This run uses the ASAP7 PDK with modified .lib files. The gates' delay, capacitance and power values were changed, so the results differ from those of the original ASAP7. The other PDK files (.lef, .gds, wire RC) are unchanged.

==> config.mk <==
export PLATFORM = asap7
export DESIGN_NAME = interrupt_context_unit
export DESIGN_NICKNAME = d
export VERILOG_FILES = /design/src/rtl/interrupt_context_unit.sv
export SDC_FILE = /design/constraint.sdc
export NUM_CORES = 1
export LEC_CHECK = 0
export ABC_AREA = 1
export BUFFER_PORTS_ARGS = -buffer_cell BUFx2_ASAP7_75t_R
export CAP_MARGIN = 20
export CORE_MARGIN = 1
export CORE_UTILIZATION = 45
export CORNER = TC
export CTS_CLUSTER_SIZE = 16
export DETAILED_ROUTE_END_ITERATION = 8
export PLACE_DENSITY = 0.68
export SYNTH_ARGS = -nofsm -noshare
export SYNTH_HDL_FRONTEND = slang
export SYNTH_SLANG_ARGS = --single-unit
export TC_NLDM_LIB_FILES = /design/modified/asap7sc7p5t_AO_RVT_TT_nldm_211120.lib /design/modified/asap7sc7p5t_INVBUF_RVT_TT_nldm_220122.lib /design/modified/asap7sc7p5t_OA_RVT_TT_nldm_211120.lib /design/modified/asap7sc7p5t_SIMPLE_RVT_TT_nldm_211120.lib /design/modified/asap7sc7p5t_SEQ_RVT_TT_nldm_220123.lib
==> constraint.sdc <==
# times in ps, capacitances in fF
create_clock -name clk -period 190 [get_ports clk]
set_clock_uncertainty 5 [all_clocks]
set_input_delay 9.5 -clock clk [delete_from_list [all_inputs] [get_ports clk]]
set_output_delay 9.5 -clock clk [all_outputs]
set_load 2 [all_outputs]
==> src/rtl/interrupt_context_unit.sv <==
// interrupt_context_unit
// CPU-side responder for the interrupt controller's request/finish handshake.
// A rising edge on s_interruption latches the vector and marks a request pending.
// When the request is serviced, the return PC and the ALU flags are pushed onto a small
// hardware stack and the fetch unit is redirected to the vector. A reti pops the stack,
// restores PC and flags, and pulses s_finished back to the controller.
//
// Handshake: s_interruption is a level. Only its 0->1 edge raises a request, and dir_in is
// valid in that cycle. s_finished is a one-cycle pulse, issued for every successful return.
// pc_load and flags_restore are one-cycle strobes. pc_target and flags_out are meaningful
// while their strobes are high, and they hold their last value otherwise.
module interrupt_context_unit #(
   parameter int PC_W   = 10,
   parameter int FLAG_W = 2,
   parameter int DEPTH  = 4
) (
   input  logic                     clk,
   input  logic                     reset,
   input  logic                     s_interruption,
   input  logic [PC_W-1:0]          dir_in,
   input  logic                     int_enable,
   input  logic [PC_W-1:0]          pc_next,
   input  logic [FLAG_W-1:0]        flags_in,
   input  logic                     reti,
   output logic                     pc_load,
   output logic [PC_W-1:0]          pc_target,
   output logic                     flags_restore,
   output logic [FLAG_W-1:0]        flags_out,
   output logic                     s_finished,
   output logic                     in_isr,
   output logic [$clog2(DEPTH):0]   depth,
   output logic                     err_reti
);

   localparam int AW = $clog2(DEPTH);
   localparam int DW = AW + 1;
   localparam logic [DW-1:0] DEPTH_MAX = DW'(DEPTH);
   localparam logic [DW-1:0] ONE       = DW'(1);
   localparam logic [AW-1:0] IDX_ONE   = AW'(1);

   logic              req_q;
   logic              pending;
   logic [PC_W-1:0]   vec_q;
   logic [PC_W-1:0]   stack_pc    [DEPTH];
   logic [FLAG_W-1:0] stack_flags [DEPTH];

   logic              rise;
   logic              do_ret;
   logic              do_err;
   logic              do_enter;
   logic [AW-1:0]     push_idx;
   logic [AW-1:0]     pop_idx;

   // Decide this cycle's action. A return beats entry, and entry needs a free slot.
   always_comb begin
      rise     = 1'b0;
      do_ret   = 1'b0;
      do_err   = 1'b0;
      do_enter = 1'b0;
      push_idx = depth[AW-1:0];
      pop_idx  = depth[AW-1:0] - IDX_ONE;
      rise     = s_interruption & ~req_q;
      do_ret   = reti & (depth != '0);
      do_err   = reti & (depth == '0);
      do_enter = pending & int_enable & (depth < DEPTH_MAX) & ~reti;
   end

   // Request capture, depth tracking and the registered strobes and redirect values.
   always_ff @(posedge clk) begin
      if (reset) begin
         req_q         <= 1'b0;
         pending       <= 1'b0;
         vec_q         <= '0;
         depth         <= '0;
         in_isr        <= 1'b0;
         pc_load       <= 1'b0;
         pc_target     <= '0;
         flags_restore <= 1'b0;
         flags_out     <= '0;
         s_finished    <= 1'b0;
         err_reti      <= 1'b0;
      end else begin
         req_q <= s_interruption;
         // A new edge always wins over servicing, so a request that arrives in the
         // same cycle as an entry is kept for later.
         if (rise) begin
            pending <= 1'b1;
            vec_q   <= dir_in;
         end else if (do_enter) begin
            pending <= 1'b0;
         end
         pc_load       <= do_enter | do_ret;
         flags_restore <= do_ret;
         s_finished    <= do_ret;
         err_reti      <= do_err;
         if (do_ret) begin
            pc_target <= stack_pc[pop_idx];
            flags_out <= stack_flags[pop_idx];
            depth     <= depth - ONE;
            in_isr    <= (depth != ONE);
         end else if (do_enter) begin
            pc_target <= vec_q;
            depth     <= depth + ONE;
            in_isr    <= 1'b1;
         end
      end
   end

   // Return stack storage: write the interrupted context at the current depth on entry.
   always_ff @(posedge clk) begin
      if (reset) begin
         for (int i = 0; i < DEPTH; i++) begin
            stack_pc[i]    <= '0;
            stack_flags[i] <= '0;
         end
      end else if (do_enter) begin
         stack_pc[push_idx]    <= pc_next;
         stack_flags[push_idx] <= flags_in;
      end
   end

endmodule

==> asap7_excerpts/config.mk <==
# Some lines of asap7/config.mk
# A value set with ?= is a default, which the design's own settings replace.
export DONT_USE_CELLS          = *x1p*_ASAP7* *xp*_ASAP7*
export DONT_USE_CELLS          += SDF* ICG*
export MIN_ROUTING_LAYER       ?= M2
export MIN_CLK_ROUTING_LAYER   ?= M4
export MAX_ROUTING_LAYER       ?= M7
==> asap7_excerpts/tech.lef <==
# Some lines of asap7/lef/asap7_tech_1x_201209.lef
LAYER M1
  TYPE ROUTING ;
  DIRECTION VERTICAL ;
  PITCH 0.036 ;
  WIDTH 0.018 ;
END M1
LAYER M2
  TYPE ROUTING ;
  DIRECTION HORIZONTAL ;
  WIDTH 0.018 ;
  PITCH 0.045 0.036 ;
END M2
LAYER M3
  TYPE ROUTING ;
  DIRECTION VERTICAL ;
  PITCH 0.036 ;
  WIDTH 0.018 ;
END M3
LAYER M4
  TYPE ROUTING ;
  DIRECTION HORIZONTAL ;
  PITCH 0.048 ;
  WIDTH 0.024 ;
END M4
LAYER M5
  TYPE ROUTING ;
  DIRECTION VERTICAL ;
  PITCH 0.048 ;
  WIDTH 0.024 ;
END M5
LAYER M6
  TYPE ROUTING ;
  DIRECTION HORIZONTAL ;
  PITCH 0.064 ;
  WIDTH 0.032 ;
END M6
LAYER M7
  TYPE ROUTING ;
  DIRECTION VERTICAL ;
  PITCH 0.064 ;
  WIDTH 0.032 ;
  TYPE ROUTING ;
  DIRECTION VERTICAL ;
END M7
# Some lines of asap7/lef/asap7sc7p5t_28_R_1x_220121a.lef
SITE asap7sc7p5t
  CLASS CORE ;
  SIZE 0.054 BY 0.270 ;
END asap7sc7p5t
==> asap7_excerpts/setRC.tcl <==
# Some lines of asap7/setRC.tcl
# Resistance in kohm and capacitance in fF, per um of wire. Final timing uses extracted values instead.
set_layer_rc -layer M2 -resistance 4.62311E-02 -capacitance 1.84542E-01
set_layer_rc -layer M3 -resistance 3.63251E-02 -capacitance 1.53955E-01
set_layer_rc -layer M4 -resistance 2.03083E-02 -capacitance 1.89434E-01
set_layer_rc -layer M5 -resistance 1.93005E-02 -capacitance 1.71593E-01
set_layer_rc -layer M6 -resistance 1.18619E-02 -capacitance 1.76146E-01
set_layer_rc -layer M7 -resistance 1.25311E-02 -capacitance 1.47030E-01
set_wire_rc -signal -resistance 3.23151E-02 -capacitance 1.73323E-01
set_wire_rc -clock -resistance 5.13971E-02 -capacitance 1.44549E-01
==> asap7_excerpts/modified/cells.lib <==
/* modified .lib: these are not the original PDK's values */
/* Excerpt of the modified library that the flow read. It holds, for a selection of cell families,
   the type with the most instances after synthesis. Some cells of the worst setup path after
   synthesis are included. Some of that path's arcs have their delay table, with only the index
   points near the path's slews and loads. Where several tables fit an arc's edges, the slowest sets
   its delay; tables that set no delay on this path are left out. The other tables are samples, cut
   to their first index points. All files have the units and conditions of the first. Other cells,
   attributes and tables are omitted. */
/* /design/modified/asap7sc7p5t_AO_RVT_TT_nldm_211120.lib (modified) */
library (asap7sc7p5t_AO_RVT_TT_nldm_211120) {
  delay_model : table_lookup;
  capacitive_load_unit (1,ff);
  leakage_power_unit : "1pW";
  time_unit : "1ps";
  voltage_unit : "1V";
  input_threshold_pct_fall : 50;
  input_threshold_pct_rise : 50;
  nom_voltage : 0.7;
  output_threshold_pct_fall : 50;
  output_threshold_pct_rise : 50;
  slew_lower_threshold_pct_fall : 10;
  slew_lower_threshold_pct_rise : 10;
  slew_upper_threshold_pct_fall : 90;
  slew_upper_threshold_pct_rise : 90;
  lu_table_template (delay_template_7x7_x1) {
    variable_1 : input_net_transition;
    variable_2 : total_output_net_capacitance;
  }
  cell (AO21x2_ASAP7_75t_R) {
    area : 0.10206;
    pin (Y) {
      direction : output;
      function : "(A1 * A2) + (B)";
      max_capacitance : 92.16;
      timing () {
        related_pin : "A1";
        timing_sense : positive_unate;
        timing_type : combinational;
        cell_fall (delay_template_7x7_x1) {
          index_1 ("20, 40, 80");
          index_2 ("2.88, 5.76");
          values ( \
            "29.2096, 34.3884", \
            "34.794, 39.9745", \
            "43.4296, 48.7876" \
          );
        }
      }
    }
    pin (A1) {
      direction : input;
      capacitance : 0.773311;
    }
    pin (A2) {
      direction : input;
      capacitance : 0.794802;
    }
    pin (B) {
      direction : input;
      capacitance : 0.7957;
    }
  }
  cell (AOI21x1_ASAP7_75t_R) {
    area : 0.11664;
    leakage_power () {
      value : 171.395;
    }
    pin (Y) {
      direction : output;
      function : "(!A1 * !B) + (!A2 * !B)";
      max_capacitance : 23.04;
    }
    pin (A1) {
      direction : input;
      capacitance : 1.5464;
    }
    pin (A2) {
      direction : input;
      capacitance : 1.33897;
    }
    pin (B) {
      direction : input;
      capacitance : 1.57677;
    }
  }
}
/* /design/modified/asap7sc7p5t_INVBUF_RVT_TT_nldm_220122.lib (modified) */
library (asap7sc7p5t_INVBUF_RVT_TT_nldm_211120) {
  lu_table_template (delay_template_7x7_x1) {
    variable_1 : input_net_transition;
    variable_2 : total_output_net_capacitance;
  }
  power_lut_template (power_template_7x7_x1) {
    variable_1 : input_transition_time;
    variable_2 : total_output_net_capacitance;
  }
  cell (BUFx2_ASAP7_75t_R) {
    area : 0.0729;
    leakage_power () {
      value : 326.058;
    }
    pin (Y) {
      direction : output;
      function : "A";
      max_capacitance : 92.16;
    }
    pin (A) {
      direction : input;
      capacitance : 0.528936;
    }
  }
  cell (BUFx6f_ASAP7_75t_R) {
    area : 0.1458;
    pin (Y) {
      direction : output;
      function : "A";
      max_capacitance : 184.32;
      timing () {
        related_pin : "A";
        timing_sense : positive_unate;
        timing_type : combinational;
        cell_fall (delay_template_7x7_x1) {
          index_1 ("10, 20");
          index_2 ("11.52, 23.04");
          values ( \
            "21.5703, 27.6868", \
            "24.7945, 30.8965" \
          );
        }
      }
    }
    pin (A) {
      direction : input;
      capacitance : 1.19084;
    }
  }
  cell (INVx1_ASAP7_75t_R) {
    area : 0.04374;
    leakage_power () {
      value : 107.945;
    }
    pin (Y) {
      direction : output;
      function : "!A";
      max_capacitance : 46.08;
      timing () {
        related_pin : "A";
        timing_sense : negative_unate;
        timing_type : combinational;
        cell_rise (delay_template_7x7_x1) {
          index_1 ("5, 10");
          index_2 ("0.72, 1.44");
          values ( \
            "6.14736, 8.75871", \
            "7.74243, 10.3382" \
          );
        }
      }
      internal_power () {
        related_pin : "A";
        rise_power (power_template_7x7_x1) {
          index_1 ("5, 10, 20");
          index_2 ("0.72, 1.44, 2.88");
          values ( \
            "0.0802402, 0.0823396, 0.083758", \
            "0.0767164, 0.0786971, 0.0793036", \
            "0.0754809, 0.0767329, 0.0792218" \
          );
        }
      }
    }
    pin (A) {
      direction : input;
      capacitance : 0.762511;
    }
  }
}
/* /design/modified/asap7sc7p5t_OA_RVT_TT_nldm_211120.lib (modified) */
library (asap7sc7p5t_OA_RVT_TT_nldm_211120) {
  lu_table_template (delay_template_7x7_x1) {
    variable_1 : input_net_transition;
    variable_2 : total_output_net_capacitance;
  }
  power_lut_template (power_template_7x7_x1) {
    variable_1 : input_transition_time;
    variable_2 : total_output_net_capacitance;
  }
  cell (OAI22x1_ASAP7_75t_R) {
    area : 0.1458;
    leakage_power () {
      value : 234.006;
    }
    pin (Y) {
      direction : output;
      function : "(!A1 * !A2) + (!B1 * !B2)";
      max_capacitance : 46.08;
      timing () {
        related_pin : "A1";
        timing_sense : negative_unate;
        timing_type : combinational;
        when : "(!A2 * B1 * !B2)";
        cell_rise (delay_template_7x7_x1) {
          index_1 ("5, 10, 20");
          index_2 ("0.72, 1.44, 2.88");
          values ( \
            "8.25928, 10.6237, 15.2402", \
            "9.25568, 11.6271, 16.2814", \
            "11.0821, 13.6702, 18.3504" \
          );
        }
      }
      internal_power () {
        related_pin : "B2";
        when : "(!A1 * A2 * !B1)";
        rise_power (power_template_7x7_x1) {
          index_1 ("5, 10, 20");
          index_2 ("0.72, 1.44, 2.88");
          values ( \
            "0.290989, 0.291624, 0.292804", \
            "0.286382, 0.286493, 0.289668", \
            "0.282502, 0.284036, 0.286011" \
          );
        }
      }
    }
    pin (A1) {
      direction : input;
      capacitance : 1.25222;
    }
    pin (A2) {
      direction : input;
      capacitance : 1.41359;
    }
    pin (B1) {
      direction : input;
      capacitance : 1.14514;
    }
    pin (B2) {
      direction : input;
      capacitance : 1.31249;
    }
  }
}
/* /design/modified/asap7sc7p5t_SIMPLE_RVT_TT_nldm_211120.lib (modified) */
library (asap7sc7p5t_SIMPLE_RVT_TT_nldm_211120) {
  lu_table_template (delay_template_7x7_x1) {
    variable_1 : input_net_transition;
    variable_2 : total_output_net_capacitance;
  }
  cell (AND2x2_ASAP7_75t_R) {
    area : 0.08748;
    leakage_power () {
      value : 220.185;
    }
    pin (Y) {
      direction : output;
      function : "(A * B)";
      max_capacitance : 92.16;
      timing () {
        related_pin : "A";
        timing_sense : positive_unate;
        timing_type : combinational;
        cell_rise (delay_template_7x7_x1) {
          index_1 ("5, 10");
          index_2 ("1.44, 2.88");
          values ( \
            "20.014, 23.7046", \
            "21.2616, 24.941" \
          );
        }
      }
    }
    pin (A) {
      direction : input;
      capacitance : 0.589658;
    }
    pin (B) {
      direction : input;
      capacitance : 0.642113;
    }
  }
  cell (NAND2x1_ASAP7_75t_R) {
    area : 0.08748;
    leakage_power () {
      value : 167.873;
    }
    pin (Y) {
      direction : output;
      function : "(!A) + (!B)";
      max_capacitance : 46.08;
    }
    pin (A) {
      direction : input;
      capacitance : 0.990183;
    }
    pin (B) {
      direction : input;
      capacitance : 0.990331;
    }
  }
  cell (NAND2x2_ASAP7_75t_R) {
    area : 0.1458;
    pin (Y) {
      direction : output;
      function : "(!A) + (!B)";
      max_capacitance : 92.16;
      timing () {
        related_pin : "A";
        timing_sense : negative_unate;
        timing_type : combinational;
        cell_rise (delay_template_7x7_x1) {
          index_1 ("10, 20, 40, 80");
          index_2 ("5.76, 11.52");
          values ( \
            "25.6947, 39.8197", \
            "30.1792, 44.3384", \
            "39.4659, 53.7741", \
            "53.9309, 71.7303" \
          );
        }
      }
    }
    pin (A) {
      direction : input;
      capacitance : 1.92205;
    }
    pin (B) {
      direction : input;
      capacitance : 2.03952;
    }
  }
  cell (NOR2x2_ASAP7_75t_R) {
    area : 0.1458;
    leakage_power () {
      value : 308.557;
    }
    pin (Y) {
      direction : output;
      function : "(!A * !B)";
      max_capacitance : 92.16;
      timing () {
        related_pin : "A";
        timing_sense : negative_unate;
        timing_type : combinational;
        cell_fall (delay_template_7x7_x1) {
          index_1 ("40, 80");
          index_2 ("1.44, 2.88, 5.76, 11.52");
          values ( \
            "21.8441, 26.5115, 33.8725, 45.7277", \
            "29.3836, 35.4084, 45.6603, 61.467" \
          );
        }
      }
    }
    pin (A) {
      direction : input;
      capacitance : 1.85356;
    }
    pin (B) {
      direction : input;
      capacitance : 1.9688;
    }
  }
  cell (OR3x1_ASAP7_75t_R) {
    area : 0.08748;
    leakage_power () {
      value : 123.483;
    }
    pin (Y) {
      direction : output;
      function : "(A) + (B) + (C)";
      max_capacitance : 46.08;
      timing () {
        related_pin : "A";
        timing_sense : positive_unate;
        timing_type : combinational;
        cell_rise (delay_template_7x7_x1) {
          index_1 ("5, 10, 20");
          index_2 ("0.72, 1.44, 2.88");
          values ( \
            "11.1759, 13.7466, 18.6318", \
            "12.5835, 15.1493, 20.0422", \
            "14.9985, 17.5705, 22.4688" \
          );
        }
      }
    }
    pin (A) {
      direction : input;
      capacitance : 0.66249;
    }
    pin (B) {
      direction : input;
      capacitance : 0.619429;
    }
    pin (C) {
      direction : input;
      capacitance : 0.61975;
    }
  }
}
/* /design/modified/asap7sc7p5t_SEQ_RVT_TT_nldm_220123.lib (modified) */
library (asap7sc7p5t_SEQ_RVT_TT_nldm_220123) {
  lu_table_template (delay_template_7x7) {
    variable_1 : input_net_transition;
    variable_2 : total_output_net_capacitance;
  }
  power_lut_template (passive_power_template_7x1) {
    variable_1 : input_transition_time;
  }
  cell (DFFHQNx1_ASAP7_75t_R) {
    area : 0.2916;
    leakage_power () {
      value : 305.55;
    }
    pin (QN) {
      direction : output;
      function : "IQN";
      max_capacitance : 46.08;
      timing () {
        related_pin : "CLK";
        timing_sense : non_unate;
        timing_type : rising_edge;
        cell_fall (delay_template_7x7) {
          index_1 ("5, 10");
          index_2 ("2.88, 5.76, 11.52");
          values ( \
            "44.2087, 53.5284, 69.0021", \
            "45.5123, 54.8324, 70.3022" \
          );
        }
      }
    }
    pin (CLK) {
      direction : input;
      capacitance : 0.517462;
      internal_power () {
        when : "(!D * !QN)";
        fall_power (passive_power_template_7x1) {
          index_1 ("5, 10");
          values ( \
            "0.504977, 0.501956" \
          );
        }
      }
    }
    pin (D) {
      direction : input;
      capacitance : 0.609116;
    }
    ff (IQN,IQNN) {
      clocked_on : "CLK";
      next_state : "!D";
    }
  }
}
Results with the modified .lib:
-- Word level (Yosys, flattened, before mapping)
Memory sizes are Yosys's and may differ from the RTL's. A register that Yosys moved wholly into a read port is not among the register bits.
Cells that the tools add are included.
- add/sub/neg operators: 3
- $lt $le $gt $ge: 1
- eq/ne operators: 1
- muxes and demuxes: 19
- bitwise gates (word level): 9
- reduce and logical (&&, ||, !) cells: 6
- operator list (cell ; count):
    $mux W10 ; 3
    $mux W1 ; 11
    $reduce_or A10 Y1 ; 1
    $and A1 B1 Y1 ; 6
    $mux W2 ; 3
    $mux W3 ; 2
    $reduce_bool A2 Y1 ; 2
    $add A3 B1 Y3 const B ; 1
    $logic_not A3 Y1 ; 1
    $lt A3 B3 Y1 const B ; 1
    $ne A3 B1 Y1 const B ; 1
    $reduce_bool A3 Y1 ; 1
    $sub A3 B1 Y3 const B ; 1
    $not A1 Y1 ; 2
    $reduce_or A2 Y1 ; 1
    $sub A2 B1 Y2 const B ; 1
    $or A1 B1 Y1 ; 1
- flip-flop bits (word level): 29
- bits in writable memories: 48
- bits of input ports: 27
- output and inout port bits: 20
- word-level logic and storage cells: 50
- memories kept: 2
- memories (memory ; words ; width ; rd ports ; clocked after Yosys merged registers in ; write ports ; line ; source):
    stack_pc ; 4 ; 10 ; 1 ; 0 ; 4 ; 44 ; logic [PC_W-1:0] stack_pc [DEPTH];
    stack_flags ; 4 ; 2 ; 1 ; 1 ; 4 ; 45 ; logic [FLAG_W-1:0] stack_flags [DEPTH];

-- Logic depth before layout (Yosys ltp)
- depth in word-level cells: 8
- mapped depth: 8
- mapped depth without buffers: 6

-- Worst setup path before layout
Ideal clock, no wire load.
- kind: flip-flop to flip-flop
- from: reg depth[2]
- to: mem stack_flags[0][1]
- library setup time: 16.0 ps
- arrival: 192.6 ps
- required time: 169.0 ps
- path slack: -23.6 ps
- stages on the path, launching flop included: 6
- path buffers: 1
- clock period less this slack: 213.6 ps
- cell sequence: DFFHQNx1 > NAND2x2 > NOR2x2 > AO21x2 > BUFx6f > OAI22x1
- RTL lines (element ; line ; source):
    from (decl) ; 31 ; output logic [$clog2(DEPTH):0] depth,
    from (signal assigned) ; 99 ; depth <= depth - ONE;
    from (signal assigned) ; 103 ; depth <= depth + ONE;
    to (decl) ; 45 ;

-- Use of the excerpt's cells after synthesis
- instances and area (cell ; count ; area of all instances (µm²)):
    DFFHQNx1 ; 79 ; 23.036
    OAI22x1 ; 72 ; 10.498
    INVx1 ; 44 ; 1.925
    NAND2x1 ; 14 ; 1.225
    BUFx2 ; 10 ; 0.729
    OR3x1 ; 9 ; 0.787
    BUFx6f ; 7 ; 1.021
    NAND2x2 ; 5 ; 0.729
    AOI21x1 ; 5 ; 0.583
    AND2x2 ; 4 ; 0.350
    NOR2x2 ; 3 ; 0.437
    AO21x2 ; 1 ; 0.102
    types not in the excerpt (13) ; 85 ; 8.996
    all cells ; 338 ; 50.418

-- Worst setup path after synthesis, arc by arc
Ideal clock, no wire load.
- kind: flip-flop to flip-flop
- launch clock arrival: 0.0 ps
- arcs (cell ; arc ; edges ; input slew (ps) ; load capacitance (fF) ; cell delay (ps)):
    DFFHQNx1 ; CLK -> QN ; rise -> fall ; 0.0 ; 4.93 ; 49.5
    NAND2x2 ; A -> Y ; fall -> rise ; 35.9 ; 6.49 ; 39.4
    NOR2x2 ; A -> Y ; rise -> fall ; 48.6 ; 4.83 ; 33.8
    AO21x2 ; A1 -> Y ; fall -> fall ; 36.2 ; 3.70 ; 35.2
    BUFx6f ; A -> Y ; fall -> fall ; 17.2 ; 12.52 ; 24.4
    OAI22x1 ; A1 -> Y ; fall -> rise ; 17.2 ; 0.61 ; 10.2
- arrival: 192.6 ps
- required time: 169.0 ps
- path slack: -23.6 ps

Results with the modified .lib:
==> summary.md <==
| Metric | Value |
|---|---|
| Placed Cells incl. Taps | `between 400 and 500` |
| Total grt overflow | `0` |
| I/O Pins | `47` |
| Data required, critical path | `~230 ps` |
| Final non-filler cell total | `~580` |
| Tcrit/Tclk final | `1.05` |
| Total number of vias | `3,663` |
| GP Congestion | `roughly 0.54` |
| Fraction of layout cells with a size suffix above 1 | `0.470` |
| DP Area | `just under 60 sq um` |
| Clk root buf | `BUFx2` |
| Final Instance Area | `67.6 sq um` |
| Cell accounting for the most synthesized area | `DFFHQNx1` |
| Clock Path Buffers | `2` |
| Die X-Extent | `about 13 um` |
| Final hold violation count | `0` |
| Max Cap Violations | `0` |
| Post-DR wirelength/cell | `between 1.5 and 2 um` |
| Least-Margin Pin Slew | `55.7 ps` |
| Hold_ws | `about 1.7 ps` |
| Failing checks | `negative setup slack` |
| Drc violations | `0` |
| TritonRoute pass-1 iters | `4` |
| Syn_nets | `about 370` |
| Family with the most delay on the worst path | `buffers and inverters` |
| Worst-Skew Late Latency | `around 60 ps` |
| Gate Count Post-Synth | `about 340` |
| Final ANT Viol Nets | `0` |
| Initial Utilization | `0.467` |
| YS warnings | `1` |
| # clock sinks | `slightly below 80` |
| Worst Path Max Fanout | `6` |
| Die area | `approximately 160 sq um` |
| Most frequent cells in the layout | `BUFx2, DFFHQNx1, OAI22x1` |
| Worst path cell trace | `BUFx3 > NAND2x2 > BUFx3 > OR4x1 > BUFx6f > OAI22x1` |
| Min-delay src | `pc_next[7]` |
| Core ar. | `around 110 sq um` |
| Largest net degree at the start of global routing | `22` |
| Clock transition at the registers of the reported paths | `38 ps` |
| Most common cell after layout, fill and taps aside | `BUFx2` |
| CP startpoint | `depth[1]$_SDFFE_PP0P_` |
| CP Capture Type | `flop` |
| Class of the worst hold path | `input port to flop` |
| CP arrival | `between 200 and 250 ps` |
| Stages on worst setup path | `6` |
| Crit path time final | `between 150 and 200 ps` |
| CTS tree | `built` |
| Slew HR | `0.826` |
| Area growth syn-to-layout | `34.0%` |
| Fmax | `5.02 GHz` |
| Top-area cell type share of the netlist area | `0.457` |
| CP Launch Type | `flop` |
| Final WS setup | `-9.38 ps` |
| Detailed Route WL | `roughly 1000 um` |
| First-pass GRT wire length | `1690 um` |
| P_leak | `118 nW` |
| Critical path buffers and inverters | `3` |
| Nets | `between 500 and 600` |
| Sequential fraction of the synthesis area | `0.457` |
| Vias per inst | `roughly 6.3` |
| Max incr delay on CP | `around 47 ps` |
| # setup viols final | `51` |
| Synth area leaders | `DFFHQNx1, OAI22x1, OAI21x1, INVx1, NAND2x1` |
| Flops & latches, synth | `79` |
| RSZ-0062 raised after global routing | `yes` |
| Die H | `roughly 13 um` |
| Crit-path slowest cell | `DFFHQNx1` |
| Most frequent CP cell | `BUFx3` |
| Setup TNS | `-262 ps` |
| Worst Hold Depth | `5` |
| Post-synth cell types | `25` |
| Mapped Area | `~50 sq um` |
| Reg2reg start | `depth[1]$_SDFFE_PP0P_` |
| Maximum vdd drop | `roughly 9400 uV` |
| Ant. Diodes | `0` |
| Slew Limit Fails | `0` |
| Worst reg2reg path depth | `6` |
| Fillers | `546` |
| Total CTS buffers | `9` |
| Worst Setup Path Type | `flop to flop` |
| Pwr/cell area | `14,700 nW/um^2` |
| H-tree depth | `3` |
| # rows | `38` |
| Dpl hpwl | `714 um` |
| Initial DRC count | `64` |
| I/O Buffers | `46` |
| Syn avg cell area | `0.149 sq um` |
| Vias in the first global route | `approximately 3.5k` |
| GRT Resource Usage Total | `0.0816` |
| Outcome | `complete, but fails checks` |
## stage by stage
| step | worst slack (ps) | utilization | power [W] |
|---|---|---|---|
| finish | -9.38 | 0.625 | 0.000992 |
| global route | -12.1 | 0.625 | 0.00102 |
| CTS | -6.62 | 0.611 | 0.000978 |
| detailed placement | -13.0 | 0.538 | 0.000676 |
| global placement | -11.0 | 0.538 | 0.000675 |
| floorplan | -18.5 | - | 0.000619 |
## worst reg2reg max path, stage by stage (launching register included)
cell,delay (ps)
DFFHQNx1,47
BUFx3,21
NAND2x2,15
BUFx3,23
OR4x1,37
BUFx6f,24
OAI22x1,15
## final timing paths
path / endpoint / slack [ps]
worst min register to register: stack_flags[2][0]$_SDFFCE_PN0P_ / 34
worst min-delay path: stack_pc[2][7]$_SDFFCE_PN0P_ / 2
worst max-delay path: stack_pc[0][1]$_SDFFCE_PN0P_ / -9
worst max register to register: stack_pc[0][1]$_SDFFCE_PN0P_ / -9
## state kept, by name (all words and copies together) (netlist names), 2 cells and up
register,count
flags_out,2
stack_flags,8
depth,3
vec_q,10
stack_pc,40
pc_target,10
## where the power goes
part	total, W	internal [W]	switching (W)
Sequential	0.000464	0.000451	0.0000137
Clock	0.000285	0.000101	0.000183
Combinational	0.000243	0.000104	0.000139
Total	0.000992	0.000656	0.000336
## cells by family after synthesis
| group | count (synthesis) | synth area share |
|---|---|---|
| DFF | 79 | 0.457 |
| buffers and inverters | 76 | 0.0977 |
| AOI/OAI and AO/OA | 133 | 0.346 |
| and+or+nand+nor | 50 | 0.0992 |
## cell usage after synthesis
cell,number
BUFx2,10
INVx1,44
OA211x2,10
BUFx4f,2
AO21x2,1
BUFx6f,7
NAND2x2,5
DFFHQNx1,79
AND4x1,1
AO21x1,3
AND2x4,1
INVx2,3
AOI21x1,5
NAND2x1,14
BUFx3,8
OR2x2,4
INVx3,2
AND2x2,4
NOR2x2,3
OR3x1,9
OAI21x1,38
OR4x1,6
OA21x2,4
OAI22x1,72
NOR2x1,3
## metal layers
| metal | track usage | wire, um |
|---|---|---|
| M5 | 0.0229 | 28 |
| M4 | 0.0254 | 69 |
| M3 | 0.160 | 522 |
| M2 | 0.190 | 424 |
| M6 | 0 | 0 |
| M7 | 0 | 0 |
## final cells by class
class	count	area (sq um)	area share
flip-flops and latches	79	23.1	0.341
multi-input cells	183	22.6	0.334
repair buffers	179	15.8	0.234
inverters	49	2.32	0.0343
well taps	76	2.22	0.0328
clock buffers	12	1.28	0.0190
clock inverters	4	0.292	0.00432
## what timing repair did
item	4_1_cts	5_1_grt
hold endpoints to repair	63	14
gates resized for setup	24	17
hold buffers	64	5
pin swaps	8	10
endpoints found under the setup margin	68	66
setup buffers	6	7
cloned	3	4
Note: power is estimated with default switching activity, not from simulation.
